[src/rtl/fp_mul_arbiter.sv]
// fp_mul_arbiter: round-robin sharing of one pipelined fp_mul with in-order tagged result routing
module fp_mul_arbiter #(
    parameter int FLOAT_DATA_WIDTH = 32,
    parameter int NUM_REQ          = 4,
    parameter int REQ_IDX_WIDTH    = 2,
    parameter int MUL_LATENCY      = 3
) (
    input  logic                                clk,
    input  logic                                rst,
    input  logic                                clk_en,
    input  logic [NUM_REQ-1:0]                  req,
    input  logic [NUM_REQ*FLOAT_DATA_WIDTH-1:0] req_dataa,
    input  logic [NUM_REQ*FLOAT_DATA_WIDTH-1:0] req_datab,
    output logic [NUM_REQ-1:0]                  grant,
    output logic [NUM_REQ-1:0]                  resp_valid,
    output logic [FLOAT_DATA_WIDTH-1:0]         resp_data,
    output logic [FLOAT_DATA_WIDTH-1:0]         mul_dataa,
    output logic [FLOAT_DATA_WIDTH-1:0]         mul_datab,
    output logic                                mul_clk_en,
    output logic                                mul_aclr,
    input  logic [FLOAT_DATA_WIDTH-1:0]         mul_result,
    output logic                                busy
);
    localparam int STAGES = MUL_LATENCY + 1;

    logic [NUM_REQ-1:0]                      grant_q, grant_d;
    logic [NUM_REQ-1:0]                      resp_valid_q, resp_valid_d;
    logic [FLOAT_DATA_WIDTH-1:0]             resp_data_q, resp_data_d;
    logic [FLOAT_DATA_WIDTH-1:0]             mul_dataa_q, mul_dataa_d;
    logic [FLOAT_DATA_WIDTH-1:0]             mul_datab_q, mul_datab_d;
    logic [REQ_IDX_WIDTH-1:0]                ptr_q, ptr_d;
    logic [STAGES-1:0]                       tag_vld_q, tag_vld_d;
    logic [STAGES-1:0][REQ_IDX_WIDTH-1:0]    tag_idx_q, tag_idx_d;

    logic [NUM_REQ-1:0]                      elig, hi_elig, pick, pick_oh;
    logic                                    win_found, resp_fire;
    logic [REQ_IDX_WIDTH-1:0]                win_idx;
    logic [FLOAT_DATA_WIDTH-1:0]             op_a, op_b;

    // Round-robin pick: lowest eligible index at/above the pointer, else lowest overall (wrap)
    always_comb begin
        elig      = req & ~grant_q;
        hi_elig   = elig & ~((NUM_REQ'(1) << ptr_q) - NUM_REQ'(1));
        pick      = (|hi_elig) ? hi_elig : elig;
        pick_oh   = pick & (~pick + NUM_REQ'(1));
        win_found = |pick_oh;
        win_idx   = '0;
        op_a      = '0;
        op_b      = '0;
        for (int i = 0; i < NUM_REQ; i++) begin
            win_idx = pick_oh[i] ? REQ_IDX_WIDTH'(i) : win_idx;
            op_a    = pick_oh[i] ? req_dataa[i*FLOAT_DATA_WIDTH +: FLOAT_DATA_WIDTH] : op_a;
            op_b    = pick_oh[i] ? req_datab[i*FLOAT_DATA_WIDTH +: FLOAT_DATA_WIDTH] : op_b;
        end
    end

    // Next state: issue, tag shift and result routing advance only on enabled cycles
    always_comb begin
        resp_fire    = clk_en & tag_vld_q[STAGES-1];
        grant_d      = clk_en ? pick_oh : '0;
        ptr_d        = (clk_en && win_found) ?
                       ((win_idx == REQ_IDX_WIDTH'(NUM_REQ-1)) ? '0 : win_idx + 1'b1) : ptr_q;
        mul_dataa_d  = (clk_en && win_found) ? op_a : mul_dataa_q;
        mul_datab_d  = (clk_en && win_found) ? op_b : mul_datab_q;
        tag_vld_d    = clk_en ? {tag_vld_q[STAGES-2:0], win_found} : tag_vld_q;
        tag_idx_d    = clk_en ? {tag_idx_q[STAGES-2:0], win_idx} : tag_idx_q;
        resp_valid_d = resp_fire ? (NUM_REQ'(1) << tag_idx_q[STAGES-1]) : '0;
        resp_data_d  = resp_fire ? mul_result : resp_data_q;
    end

    // State registers; reset discards everything in flight
    always_ff @(posedge clk or negedge rst) begin
        if (!rst) begin
            grant_q      <= '0;
            resp_valid_q <= '0;
            resp_data_q  <= '0;
            mul_dataa_q  <= '0;
            mul_datab_q  <= '0;
            ptr_q        <= '0;
            tag_vld_q    <= '0;
            tag_idx_q    <= '0;
        end else begin
            grant_q      <= grant_d;
            resp_valid_q <= resp_valid_d;
            resp_data_q  <= resp_data_d;
            mul_dataa_q  <= mul_dataa_d;
            mul_datab_q  <= mul_datab_d;
            ptr_q        <= ptr_d;
            tag_vld_q    <= tag_vld_d;
            tag_idx_q    <= tag_idx_d;
        end
    end

    assign grant      = grant_q;
    assign resp_valid = resp_valid_q;
    assign resp_data  = resp_data_q;
    assign mul_dataa  = mul_dataa_q;
    assign mul_datab  = mul_datab_q;
    assign mul_clk_en = clk_en;
    assign mul_aclr   = ~rst;
    assign busy       = |tag_vld_q;
endmodule

[config.mk]
export PLATFORM = asap7
export DESIGN_NAME = fp_mul_arbiter
export DESIGN_NICKNAME = d
export VERILOG_FILES = /design/src/rtl/fp_mul_arbiter.sv
export SDC_FILE = /design/constraint.sdc
export NUM_CORES = 1
export LEC_CHECK = 0
export BUFFER_PORTS_ARGS = -buffer_cell BUFx2_ASAP7_75t_R
export CAP_MARGIN = 20
export CORE_UTILIZATION = 52
export CORNER = TC
export DETAILED_ROUTE_END_ITERATION = 6
export PLACE_DENSITY = 0.87
export SLEW_MARGIN = 25
export SYNTH_ARGS = -nofsm -noshare
export SYNTH_HDL_FRONTEND = slang
export SYNTH_SLANG_ARGS = --single-unit
[constraint.sdc]
# times in ps, capacitances in fF
create_clock -name clk -period 510 [get_ports clk]
set_clock_uncertainty 10 [all_clocks]
set_input_delay 102 -clock clk [delete_from_list [all_inputs] [get_ports clk]]
set_output_delay 102 -clock clk [all_outputs]
set_load 5 [all_outputs]
[asap7_excerpts/config.mk]
# From asap7/config.mk (excerpt)
# The design's config.mk overrides what is set with ?=.
export DONT_USE_CELLS          = *x1p*_ASAP7* *xp*_ASAP7*
export DONT_USE_CELLS          += SDF* ICG*
export PLACE_DENSITY ?= 0.60
export MIN_ROUTING_LAYER       ?= M2
export MIN_CLK_ROUTING_LAYER   ?= M4
export MAX_ROUTING_LAYER       ?= M7
[asap7_excerpts/tech.lef]
# From asap7/lef/asap7_tech_1x_201209.lef (excerpt)
LAYER M1
  TYPE ROUTING ;
  DIRECTION VERTICAL ;
  PITCH 0.036 ;
  WIDTH 0.018 ;
END M1
LAYER M2
  TYPE ROUTING ;
  DIRECTION HORIZONTAL ;
  WIDTH 0.018 ;
  PITCH 0.045 0.036 ;
END M2
LAYER M3
  TYPE ROUTING ;
  DIRECTION VERTICAL ;
  PITCH 0.036 ;
  WIDTH 0.018 ;
END M3
LAYER M4
  TYPE ROUTING ;
  DIRECTION HORIZONTAL ;
  PITCH 0.048 ;
  WIDTH 0.024 ;
END M4
LAYER M5
  TYPE ROUTING ;
  DIRECTION VERTICAL ;
  PITCH 0.048 ;
  WIDTH 0.024 ;
END M5
LAYER M6
  TYPE ROUTING ;
  DIRECTION HORIZONTAL ;
  PITCH 0.064 ;
  WIDTH 0.032 ;
END M6
LAYER M7
  TYPE ROUTING ;
  DIRECTION VERTICAL ;
  PITCH 0.064 ;
  WIDTH 0.032 ;
  TYPE ROUTING ;
  DIRECTION VERTICAL ;
END M7
# From asap7/lef/asap7sc7p5t_28_R_1x_220121a.lef (excerpt)
SITE asap7sc7p5t
  CLASS CORE ;
  SIZE 0.054 BY 0.270 ;
END asap7sc7p5t
[asap7_excerpts/setRC.tcl]
# From asap7/setRC.tcl (excerpt)
# Resistance in kohm and capacitance in fF, per um of wire. Final timing uses extracted values instead.
set_layer_rc -layer M2 -resistance 4.62311E-02 -capacitance 1.84542E-01
set_layer_rc -layer M3 -resistance 3.63251E-02 -capacitance 1.53955E-01
set_layer_rc -layer M4 -resistance 2.03083E-02 -capacitance 1.89434E-01
set_layer_rc -layer M5 -resistance 1.93005E-02 -capacitance 1.71593E-01
set_layer_rc -layer M6 -resistance 1.18619E-02 -capacitance 1.76146E-01
set_layer_rc -layer M7 -resistance 1.25311E-02 -capacitance 1.47030E-01
set_wire_rc -signal -resistance 3.23151E-02 -capacitance 1.73323E-01
set_wire_rc -clock -resistance 5.13971E-02 -capacitance 1.44549E-01
[asap7_excerpts/cells.lib]
/* Excerpt of the cell library that the flow read, with its values unchanged. Cells: for some kinds
   of gate, the type with the most total area after synthesis (run 1). It also covers part of the
   worst setup path after layout (run 1). Some of that path's arcs have their delay table, with only
   the index points near the path's slews and loads. Of an arc's conditions, only those that set its
   delay on the path are kept. Units and nominal conditions, the same in each file, are given once.
   Other cells, attributes and tables are omitted. */
/* asap7/lib/NLDM/asap7sc7p5t_AO_RVT_TT_nldm_211120.lib.gz */
library (asap7sc7p5t_AO_RVT_TT_nldm_211120) {
  delay_model : table_lookup;
  capacitive_load_unit (1,ff);
  leakage_power_unit : "1pW";
  time_unit : "1ps";
  voltage_unit : "1V";
  nom_temperature : 25;
  nom_voltage : 0.7;
  operating_conditions (PVT_0P7V_25C) {
    process : 1;
    temperature : 25;
    voltage : 0.7;
  }
  lu_table_template (delay_template_7x7_x1) {
    variable_1 : input_net_transition;
    variable_2 : total_output_net_capacitance;
  }
  cell (AO222x2_ASAP7_75t_R) {
    area : 0.17496;
    leakage_power () {
      value : 205.099;
    }
    pin (Y) {
      direction : output;
      function : "(A1 * A2) + (B1 * B2) + (C1 * C2)";
      max_capacitance : 92.16;
      timing () {
        related_pin : "C2";
        timing_sense : positive_unate;
        timing_type : combinational;
        when : "(A1 * !A2 * B1 * !B2 * C1)";
        cell_fall (delay_template_7x7_x1) {
          index_1 ("40, 80");
          index_2 ("1.44, 2.88, 5.76");
          values ( \
            "51.0127, 55.1861, 62.1381", \
            "62.172, 66.6142, 73.6987" \
          );
        }
      }
    }
    pin (A1) {
      direction : input;
      capacitance : 0.547959;
      rise_capacitance : 0.540763;
      fall_capacitance : 0.547959;
    }
    pin (A2) {
      direction : input;
      capacitance : 0.514666;
      rise_capacitance : 0.51466;
      fall_capacitance : 0.514666;
    }
    pin (B1) {
      direction : input;
      capacitance : 0.544398;
      rise_capacitance : 0.537763;
      fall_capacitance : 0.544398;
    }
    pin (B2) {
      direction : input;
      capacitance : 0.499046;
      rise_capacitance : 0.499046;
      fall_capacitance : 0.497786;
    }
    pin (C1) {
      direction : input;
      capacitance : 0.589144;
      rise_capacitance : 0.589144;
      fall_capacitance : 0.588244;
    }
    pin (C2) {
      direction : input;
      capacitance : 0.545787;
      rise_capacitance : 0.545787;
      fall_capacitance : 0.538596;
    }
  }
}
/* asap7/lib/NLDM/asap7sc7p5t_INVBUF_RVT_TT_nldm_220122.lib.gz */
library (asap7sc7p5t_INVBUF_RVT_TT_nldm_211120) {
  lu_table_template (delay_template_7x7_x1) {
    variable_1 : input_net_transition;
    variable_2 : total_output_net_capacitance;
  }
  cell (BUFx6f_ASAP7_75t_R) {
    area : 0.1458;
    pin (Y) {
      direction : output;
      function : "A";
      max_capacitance : 184.32;
      timing () {
        related_pin : "A";
        timing_sense : positive_unate;
        timing_type : combinational;
        cell_fall (delay_template_7x7_x1) {
          index_1 ("20, 40, 80");
          index_2 ("11.52, 23.04, 46.08");
          values ( \
            "27.2467, 33.9522, 46.7578", \
            "33.501, 40.2615, 53.0502", \
            "42.1747, 49.1103, 61.9839" \
          );
        }
      }
    }
    pin (A) {
      direction : input;
      capacitance : 1.20287;
      rise_capacitance : 1.20169;
      fall_capacitance : 1.20287;
    }
  }
}
/* asap7/lib/NLDM/asap7sc7p5t_OA_RVT_TT_nldm_211120.lib.gz */
library (asap7sc7p5t_OA_RVT_TT_nldm_211120) {
  lu_table_template (delay_template_7x7_x1) {
    variable_1 : input_net_transition;
    variable_2 : total_output_net_capacitance;
  }
  cell (OA211x2_ASAP7_75t_R) {
    area : 0.11664;
    pin (Y) {
      direction : output;
      function : "(A1 * B * C) + (A2 * B * C)";
      max_capacitance : 92.16;
      timing () {
        related_pin : "A1";
        timing_sense : positive_unate;
        timing_type : combinational;
        cell_fall (delay_template_7x7_x1) {
          index_1 ("10, 20");
          index_2 ("5.76, 11.52, 23.04, 46.08");
          values ( \
            "43.1907, 53.9317, 73.4667, 111.25", \
            "45.577, 56.3209, 75.8527, 113.639" \
          );
        }
      }
      timing () {
        related_pin : "A2";
        timing_sense : positive_unate;
        timing_type : combinational;
        cell_fall (delay_template_7x7_x1) {
          index_1 ("20, 40, 80");
          index_2 ("1.44, 2.88, 5.76");
          values ( \
            "35.7935, 39.7477, 46.1009", \
            "42.454, 46.3592, 52.7151", \
            "53.2941, 57.3994, 63.9327" \
          );
        }
      }
    }
    pin (A1) {
      direction : input;
      capacitance : 0.488092;
      rise_capacitance : 0.483123;
      fall_capacitance : 0.488092;
    }
    pin (A2) {
      direction : input;
      capacitance : 0.516908;
      rise_capacitance : 0.516651;
      fall_capacitance : 0.516908;
    }
    pin (B) {
      direction : input;
      capacitance : 0.393812;
      rise_capacitance : 0.393812;
      fall_capacitance : 0.387549;
    }
    pin (C) {
      direction : input;
      capacitance : 0.404454;
      rise_capacitance : 0.404454;
      fall_capacitance : 0.395856;
    }
  }
  cell (OA31x2_ASAP7_75t_R) {
    area : 0.2187;
    leakage_power () {
      value : 191.122;
    }
    pin (Y) {
      direction : output;
      function : "(A1 * B1) + (A2 * B1) + (A3 * B1)";
      max_capacitance : 92.16;
      timing () {
        related_pin : "A2";
        timing_sense : positive_unate;
        timing_type : combinational;
        cell_fall (delay_template_7x7_x1) {
          index_1 ("10, 20, 40");
          index_2 ("1.44, 2.88");
          values ( \
            "25.143, 28.68", \
            "27.5846, 31.1155", \
            "31.8682, 35.4348" \
          );
        }
      }
    }
    pin (A1) {
      direction : input;
      capacitance : 0.881756;
      rise_capacitance : 0.865563;
      fall_capacitance : 0.881756;
    }
    pin (A2) {
      direction : input;
      capacitance : 0.886317;
      rise_capacitance : 0.871746;
      fall_capacitance : 0.886317;
    }
    pin (A3) {
      direction : input;
      capacitance : 1.06364;
      rise_capacitance : 1.06364;
      fall_capacitance : 1.06217;
    }
    pin (B1) {
      direction : input;
      capacitance : 0.5018;
      rise_capacitance : 0.5018;
      fall_capacitance : 0.494049;
    }
  }
}
/* asap7/lib/NLDM/asap7sc7p5t_SEQ_RVT_TT_nldm_220123.lib */
library (asap7sc7p5t_SEQ_RVT_TT_nldm_220123) {
  lu_table_template (delay_template_7x7) {
    variable_1 : input_net_transition;
    variable_2 : total_output_net_capacitance;
  }
  cell (DFFASRHQNx1_ASAP7_75t_R) {
    area : 0.37908;
    leakage_power () {
      value : 288.555;
    }
    pin (QN) {
      direction : output;
      function : "IQN";
      max_capacitance : 46.08;
      timing () {
        related_pin : "CLK";
        timing_sense : non_unate;
        timing_type : rising_edge;
        cell_fall (delay_template_7x7) {
          index_1 ("5, 10, 20, 40");
          index_2 ("2.88, 5.76");
          values ( \
            "67.2161, 80.6453", \
            "68.9454, 82.3745", \
            "72.3062, 85.7377", \
            "77.9739, 91.4094" \
          );
        }
      }
    }
    pin (CLK) {
      direction : input;
      capacitance : 0.462899;
      rise_capacitance : 0.462899;
      fall_capacitance : 0.461096;
    }
    pin (D) {
      direction : input;
      capacitance : 0.561679;
      rise_capacitance : 0.561679;
      fall_capacitance : 0.558755;
    }
    pin (RESETN) {
      direction : input;
      capacitance : 0.73979;
      rise_capacitance : 0.73979;
      fall_capacitance : 0.737324;
    }
    pin (SETN) {
      direction : input;
      capacitance : 1.07945;
      rise_capacitance : 1.07724;
      fall_capacitance : 1.07945;
    }
    ff (IQN,IQNN) {
      clear : "!SETN";
      clocked_on : "CLK";
      next_state : "!D";
      preset : "!RESETN";
    }
  }
}
/* asap7/lib/NLDM/asap7sc7p5t_SIMPLE_RVT_TT_nldm_211120.lib.gz */
library (asap7sc7p5t_SIMPLE_RVT_TT_nldm_211120) {
  cell (AND2x2_ASAP7_75t_R) {
    area : 0.08748;
    leakage_power () {
      value : 149.786;
    }
    pin (Y) {
      direction : output;
      function : "(A * B)";
      max_capacitance : 92.16;
    }
    pin (A) {
      direction : input;
      capacitance : 0.483326;
      rise_capacitance : 0.483326;
      fall_capacitance : 0.470103;
    }
    pin (B) {
      direction : input;
      capacitance : 0.526322;
      rise_capacitance : 0.526025;
      fall_capacitance : 0.526322;
    }
  }
}
## Use of the excerpt's cells after synthesis (run 1)

Instances and area:

| cell type | number | area of all instances (sq um) |
|---|---|---|
| DFFASRHQNx1 | 118 | 44.731 |
| OA31x2 | 65 | 14.216 |
| AO222x2 | 64 | 11.197 |
| AND2x2 | 71 | 6.211 |
| BUFx6f | 9 | 1.312 |
| OA211x2 | 3 | 0.350 |
| types not in the excerpt (17) | 349 | 25.719 |
| all cells | 679 | 103.737 |

## Slew, load and delay along the final worst setup path (run 1)

Extracted parasitics: loads include the wires, and delays are computed at the effective capacitance, not at the whole load.

- Path kind: register -> register
- Clock arrival at the launching flip-flop: 81.8 ps

Arc by arc:

| cell type | arc | transitions | wire delay to the input (ps) | slew at the input (ps) | load (fF) | cell delay (ps) |
|---|---|---|---|---|---|---|
| DFFASRHQNx1 | CLK->QN | rise->fall | 0.0 | 13.6 | 5.02 | 80.0 |
| OA211x2 | A2->Y | fall->fall | 0.3 | 54.3 | 4.59 | 54.0 |
| OA221x2 | A2->Y | fall->fall | 0.1 | 27.2 | 2.41 | 45.5 |
| OA211x2 | A1->Y | fall->fall | 0.1 | 17.2 | 18.72 | 65.1 |
| BUFx6f | A->Y | fall->fall | 3.6 | 79.6 | 21.84 | 44.6 |
| AO222x2 | C2->Y | fall->fall | 6.8 | 41.5 | 0.94 | 50.0 |
| OA31x2 | A2->Y | fall->fall | 0.1 | 14.6 | 0.69 | 24.4 |

- Arrival time: 456.4 ps
- Data required time: 574.5 ps
- Setup slack: 118.1 ps

==> results of run 1 <==
==> cell usage in the layout (no fill, tap or decap), types with 19 or more instances in the layout <==
| master | n |
|---|---|
| AND2x2_ASAP7_75t_R | 71 |
| BUFx2_ASAP7_75t_R | 399 |
| AO21x1_ASAP7_75t_R | 97 |
| OA31x2_ASAP7_75t_R | 65 |
| TIEHIx1_ASAP7_75t_R | 118 |
| AO222x2_ASAP7_75t_R | 64 |
| INVx1_ASAP7_75t_R | 116 |
| AND3x1_ASAP7_75t_R | 34 |
| BUFx10_ASAP7_75t_R | 19 |
| DFFASRHQNx1_ASAP7_75t_R | 118 |
==> cell families (layout without fill, tap and decap cells) <==
kind of cell / count (synthesis) / count (layout) / share of synthesized area
AO/OA/AOI/OAI: 250 / 250 / 0.3532
buffers and inverters: 180 / 567 / 0.1016
AND/OR/NAND/NOR: 130 / 130 / 0.1136
flip-flops: 118 / 118 / 0.4312
other: 1 / 118 / 0.0004216
==> metrics by stage <==
stage                     area, um2  std cells  power (uW)  utilization
after global routing          144.0       1287        1452       0.7277
after floorplan               108.9        796       941.0            -
final                         144.0       1287        1413       0.7277
after detailed placement      137.5       1253        1107       0.6949
after CTS                     143.1       1285        1412       0.7233
after global placement        137.5       1253        1098       0.6949
==> sequential cells by signal, summed over array words and instances (netlist names) <==
signal      cells
mul_dataa      32
mul_datab      32
resp_data      32
tag_idx_q       8
grant           4
resp_valid      4
tag_vld_q       4
ptr_q           2
==> report_power, final <==
group,leakage [uW],switching (uW),internal [uW]
logic,0.0724,392,317
registers,0.0210,30.7,367
clock network,0.00745,127,179
==> layer usage <==
layer  routed length, um  part of all wire
M7                     0                 0
M6                     0                 0
M5                   254             0.082
M4                   561              0.18
M3                  1405              0.45
M2                   888              0.29
==> path summary, 6_finish.rpt <==
check,depth (start not counted),to,slack [ps]
max in group asynchronous,4,mul_dataa[9],343
setup reg to reg,6,mul_dataa[24],118
hold reg to reg,1,tag_idx_q[4],50
min in group clk,3,resp_data[7],42
setup / recovery,6,mul_dataa[24],118
hold / removal,2,mul_datab[14],13
==> synth_stat cells (all sizes together) <==
library cell  count
NOR2              2
DFFASRHQN       118
OR3               5
OA221             1
NAND2            10
INV             116
OA211             3
AO21             98
NAND3             1
OAI21             3
AOI21             6
TIEHI             1
AO222            64
OA31             65
AND4              2
AND3             34
AND2             75
BUF              64
OA21             10
NOR3              1
==> worst max-delay path, stage by stage (launching register included) <==
cell	delay (ps)
DFFASRHQNx1_ASAP7_75t_R	80
OA211x2_ASAP7_75t_R	54
OA221x2_ASAP7_75t_R	45
OA211x2_ASAP7_75t_R	65
BUFx6f_ASAP7_75t_R	45
AO222x2_ASAP7_75t_R	50
OA31x2_ASAP7_75t_R	24
==> final cells by class <==
type,count,share of cell area
tie cells,118,0.03584
well taps,104,0.02106
multi-input cells,380,0.3364
clock buffers,21,0.02886
clock inverters,11,0.01013
inverters,116,0.03524
flip-flops and latches,118,0.3107
repair buffers,419,0.2219
==> results list, run 1 <==
* Register cell area after layout: 44.73 um2
* Hold WS: between 10 and 15 ps
- STA puts the critical path data required time at about 570 ps.
- RePlAce Congestion: 0.5857
- For this run, global-route usage on M2 was measured as 0.2727.
- Before CTS, the worst setup slack after placement is 89.13 ps.
* Yosys synthesis warning count: 1
- Crit path time final: 391.9 ps
- Pin placement for this block handled 402 I/O pins.
- Max-cap violation count: 0
- Number of DRC violations after detailed-routing iteration 0: 207
- Num rows: 52
* Signal arrival time at the worst endpoint: 456 ps
- For this run, the total global-route usage over all layers was measured as 0.1417.
- Worst min-delay path category: in2async
- Cts repair resizes: 0
- The initial utilization of the core area, before any placement, comes to 0.5242.
- The critical path in this run is classified as reg2reg.
- After detailed routing, the number of remaining DRC violations is 0.
- Global Route M3 Usage: 0.2684
- At the pin with the least slew margin, the transition time is 163.8 ps.
* Number of inserted filler cells in the final layout: 938
- Level count of the clock H-tree: 4
- Average cell area after synthesis: 0.1528 um2
- Share of cells above drive strength 1: 0.5664
- Growth of design area from synthesis to finish: 38.80%
- Hold Vio Cnt, Final: 0
- In this run the power density over the cells is 9815 nW/um2.
* Iteration count of the initial detailed-routing pass: 4
- In the final timing run, aggregate negative setup slack is 0 ps.
* Wire length per cell after detailed routing: 2.416 um
- Worst reg2reg path startpoint: ptr_q[1]
* Die Footprint: about 260 um2
- For this design, the sink count on the clock tree is 118.
* Launching element of the worst setup path: ptr_q[1]
* Synth Instances: 679
* Post-CTS Hold Fix Bufs: 0
- Critical Path End Type: flop
- The number of clock buffers added by TritonCTS is 17.
- Counting flops and latches in the post-synthesis netlist gives 118.
- Entering global routing, the biggest net connects 119 pins.
- M4 routing resource usage after global routing: 0.09406
- Sorting the synthesized cells by area gives the leading types as DFFASRHQNx1_ASAP7_75t_R, OA31x2_ASAP7_75t_R, AO222x2_ASAP7_75t_R.
- Net count reported at finish: 1465
* Kind of launch point of the worst setup path: flop
- Count of final max-slew check failures: 0
* Via count: 9161
* Multi-input gate area: a little under 50 um2
- Half-perimeter wire length after detailed placement: 2.386 mm
- The number of different library cells used by synthesis comes to 23.
* Insertion delay to the later sink of the worst-skew pair: 83 ps
- Along the worst path, the maximum fanout reaches 31.
* Global-route wire length before repair: roughly 4.7 mm
* Most Crowded Layer GR: M2
* Area of the core region: ~200 um2
* Post-synthesis instance area: roughly 100 um2
- Port Buf Inserts: 401
* Fin worst setup slack: 118.1 ps
* Global route overflow: 0
- Proportion of synthesized chip area in sequential cells: 0.4312
* Number of routed nets with antenna violations: 0
* Setup repair after global routing missed its margin: no
- Chip height: ~16 um
- After detailed routing, the total wire length is 3.109 mm.
- The root buffer cell chosen for the clock tree is BUFx4_ASAP7_75t_R.
- Leakage dissipation: about 0.1 uW
- Result of the run: complete, no violations
- ANT cells: 0
* Number of vias per cell after detailed routing: 7.118
- The biggest area contributor in the post-synthesis netlist is DFFASRHQNx1_ASAP7_75t_R.
- Number of global-route vias before repair: 8950
* Buffers from clock root to sink, at most: 2
- TritonCTS clock tree: done
- Derived from the worst setup path, the maximum achievable clock frequency is 2.552 GHz.
* Post-CTS repair timing setup buffer count: 0
* Remaining max-slew budget at the tightest pin: 0.4881
- Setup violations remaining at the end of the flow were counted as 0.
- Period utilisation layout: 0.7685
* Maximum ir drop on the vdd rail: between 3 and 4 mV
- The share of synthesized area in the top cell type comes to 0.4312.
* Die width: 16.12 um
* Clock-pin slew on the worst setup and hold paths: 15 ps
No activity file was read; power rests on OpenSTA's default activity.
==> run 2, diff against run 1 <==
- CORE_UTILIZATION: 52 -> 48
- PLACE_DENSITY: 0.87 -> 0.81
- clock period: 510 -> 400 ps (I/O delays scaled with it)
==> run 2 against run 1 <==
  * Total power is 27% higher
  * Critical path type unchanged
  * First-iteration DRC count is 10% lower
  * Via count is 0.35% higher
  * Worst hold slack worse by 6.2 ps
  * Largest cell class unchanged
  * Cell area is 0.53% higher
  * Core utilization is 4.9 points lower
  * Die area is 7.3% higher
  * Final cell count is 0.54% higher
  * Clock-buffer cell count is 2 lower
  * Clock power is 27% higher
  * Non-clock buffer count is 3 higher
  * Combinational power is 27% higher
==> results list, run 2 (synthesis gave the netlist of run 1 again) <==
- The per-cell via count in the routed design is 7.104 (-0.19%).
- The number of ports placed on the die boundary was 402 (unchanged).
- Remaining DRCs: 0 (unchanged)
- Maximum net fanout on the critical path: 51 (+65%)
- Iteration count of the initial detailed-routing pass: 4 (unchanged)
* Crit path time final: 356.0 ps (-35.93 ps)
* Die Footprint: 278.9 um2 (+7.3%)
* Buffers from clock root to sink, at most: 2 (unchanged)
* Slew of the pin with the lowest slew margin: 166.1 ps (+2.301 ps)
- Clock Power Share: 0.217 (about the same)
- Root buf cell: BUFx4_ASAP7_75t_R
- The CTS sink count came to 118 (unchanged).
* Number of DRC violations after detailed-routing iteration 0: 186 (-10%)
- The final hold violation count came to 0 (unchanged).
- The clock-pin slew on the worst setup and hold paths was 16 ps (about the same).
- Most common library cell in the layout ignoring fill and taps: BUFx2_ASAP7_75t_R
* Share of total power in sequential cells: 0.282 (about the same)
* Crit path largest cell delay: 79 ps (about the same)
- The number of gates on the worst path with buffers counted was 6 (unchanged).
- In the layout the commonest cells are BUFx2_ASAP7_75t_R, DFFASRHQNx1_ASAP7_75t_R, TIEHIx1_ASAP7_75t_R.
- The power density over cell area was 12400 nW/um2 (+26%).
* Number of inserted filler cells in the final layout: 1104 (+18%)
- The H-tree depth came to 4 (unchanged).
- The post-layout net count was 1468 (+0.20%).
- The number of cells in the finished layout apart from fillers is 1294 (+0.54%).
- Setup violation total in the final timing report: 0 (unchanged)
- The run finished with clean final reports.
- The worst setup path is captured at a flop.
- The pin count of the biggest net entering global routing was 119 (unchanged).
- The number of global-route vias before repair was 8730 (-2.5%).
- Total negative setup slack: 0 ps (unchanged)
- Growth of design area from synthesis to finish: 39.54%
- Slowest stage cell, crit path: DFFASRHQNx1_ASAP7_75t_R
- The total power draw came to 1795 uW (+27%).
- Total Routed Length: 3.044 mm (-2.1%)
* Wire length per cell after detailed routing: 2.352 um (-2.6%)
- Combinational Power Share: 0.501 (about the same)
* Highest clock rate: 2.809 GHz (+10%)
- The site row count was 54 (+3.8%).
* Worst path cell trace: OA211x2 -> NOR3x1 -> AO21x2 -> BUFx6f -> AO222x2 -> OA31x2
* Utilization after layout: 0.6784 (-0.04925)
* Buffers & Inverters on Critical Path: 1 (unchanged)
- ANT cells: 0 (unchanged)
- The fraction of power spent switching nets came to 0.3930 (+0.003915).
- Remaining max-slew budget at the tightest pin: 0.4809 (-0.007190)
* Register cell area after layout: 44.73 um2 (unchanged)
- Global routing usage summed across all routing layers: 0.1290 (-0.01264)
- Post-CTS Hold Fix Bufs: 0 (unchanged)
- Chip height: 16.70 um (+3.6%)
- The total of buffers placed on input and output ports is 401 (unchanged).
- The area of placed instances came to 138.0 um2 (+0.38%).
- The worst setup path is launched from a flop.
* Endpoint required time on the critical path: 453 ps (-121 ps)
- Multi-input gate area: 48.43 um2 (unchanged)
- Period utilisation layout: 0.8900 (+0.1215)
* Half-perimeter wire length after detailed placement: 2.309 mm (-3.2%)
- Net switching power: 705.5 uW (+28%)
- Leakage dissipation: 0.1016 uW (+0.68%)
- Die width: 16.70 um (+3.6%)
- Final cell area excluding filler cells: 144.8 um2 (+0.53%)
- RePlAce Congestion: 0.5896 (+0.67%)
- The cell-internal power was 1090 uW (+26%).
* Number of routed nets with antenna violations: 0 (unchanged)
* Via count: 9193 (+0.35%)
- Maximum ir drop on the vdd rail: 4.081 mV (+34%)
- Cell count after placement: 1259 (+0.48%)
- Global-route wire length before repair: 4.531 mm (-2.8%)
* Number of buffers created by CTS: 17 (unchanged)
- The clock latency at the later pin of the worst-skew pair was 85 ps (about the same).
- Signal arrival time at the worst endpoint: 409 ps (-47 ps)
- The tightest min-delay check is of the in2async type.
* Category of the most critical setup path: reg2reg
* Worst reg2reg path depth: 6 (unchanged)
- Setup repair after global routing left no endpoint under its margin.
- TritonCTS clock tree: done
- Post-CTS repair timing setup buffer count: 0 (unchanged)
- The total grt overflow is 0 (unchanged).
* Area of the core region: 213.4 um2 (+7.8%)
* Cts repair resizes: 0 (unchanged)
* Max-cap violation count: 0 (unchanged)
- Cell class contributing the biggest share of worst-path delay: compound AO/OA/AOI/OAI gates
* Effective utilization at floorplan: 0.4862 (-0.03804)
- The fraction of layout cells with a size suffix above 1 came to 0.5675 (+0.001097).
- Count of final max-slew check failures: 0 (unchanged)
## run 2: cell count changes in the layout (fill, tap and decap cells not counted), sizes merged
| cell | before | now |
|---|---|---|
| INV | 125 | 126 |
| BUF | 440 | 441 |
| CKINVDC | 2 | 3 |
## run 2: final timing paths
path / from / endpoint / slack [ps]
worst min-delay path: rst / mul_datab[2] / 7
max in group asynchronous: rst / ptr_q[1] / 295
worst max-delay path: ptr_q[1] / mul_dataa[30] / 44
min in group clk: mul_result[16] / resp_data[16] / 18
worst max register to register: ptr_q[1] / mul_dataa[30] / 44
worst min register to register: tag_idx_q[5] / tag_idx_q[5] / 50
## run 2: tightest hold or removal path, stage by stage
cell                delay, ps
BUFx2_ASAP7_75t_R          13
BUFx3_ASAP7_75t_R          16
BUFx6f_ASAP7_75t_R         20
## run 2: power by group through the flow
stage | Sequential, uW | Combinational (uW) | Clock (uW)
3_3_place_gp | 512 | 890 | 0
6_report | 507 | 899 | 389
5_1_grt | 512 | 931 | 406
2_1_floorplan | 509 | 691 | 0
3_5_place_dp | 515 | 896 | 0
4_1_cts | 508 | 899 | 392
## run 2: layout make-up
| type | count | share of cell area |
|---|---|---|
| clock buffer | 19 | 0.02589 |
| clock inverter | 13 | 0.01400 |
| inverter | 116 | 0.03505 |
| multi-input combinational | 380 | 0.3346 |
| sequential | 118 | 0.3090 |
| tap | 108 | 0.02176 |
| tie | 118 | 0.03566 |
| timing repair buffer | 422 | 0.2240 |
## run 2: metrics by stage
step                      setup slack (ps)  hold WS, ps
after floorplan                      63.35        47.61
after global placement               42.33        49.77
after detailed placement             39.95        50.34
after CTS                            54.37        15.59
after global routing                 40.41        2.431
final                                44.02        7.039
## run 2: routing by layer
| metal | vias to the layer above | wire length (um) | global-route usage | share of wire |
|---|---|---|---|---|
| M6 | 0 | 0 | 0 | 0 |
| M5 | 0 | 253 | 0.06465 | 0.083 |
| M7 | - | 0 | 0 | 0 |
| M3 | 857 | 1339 | 0.2348 | 0.44 |
| M2 | 4770 | 896 | 0.2509 | 0.29 |
| M4 | 272 | 555 | 0.09298 | 0.18 |
| M1 | 3294 | - | - | - |
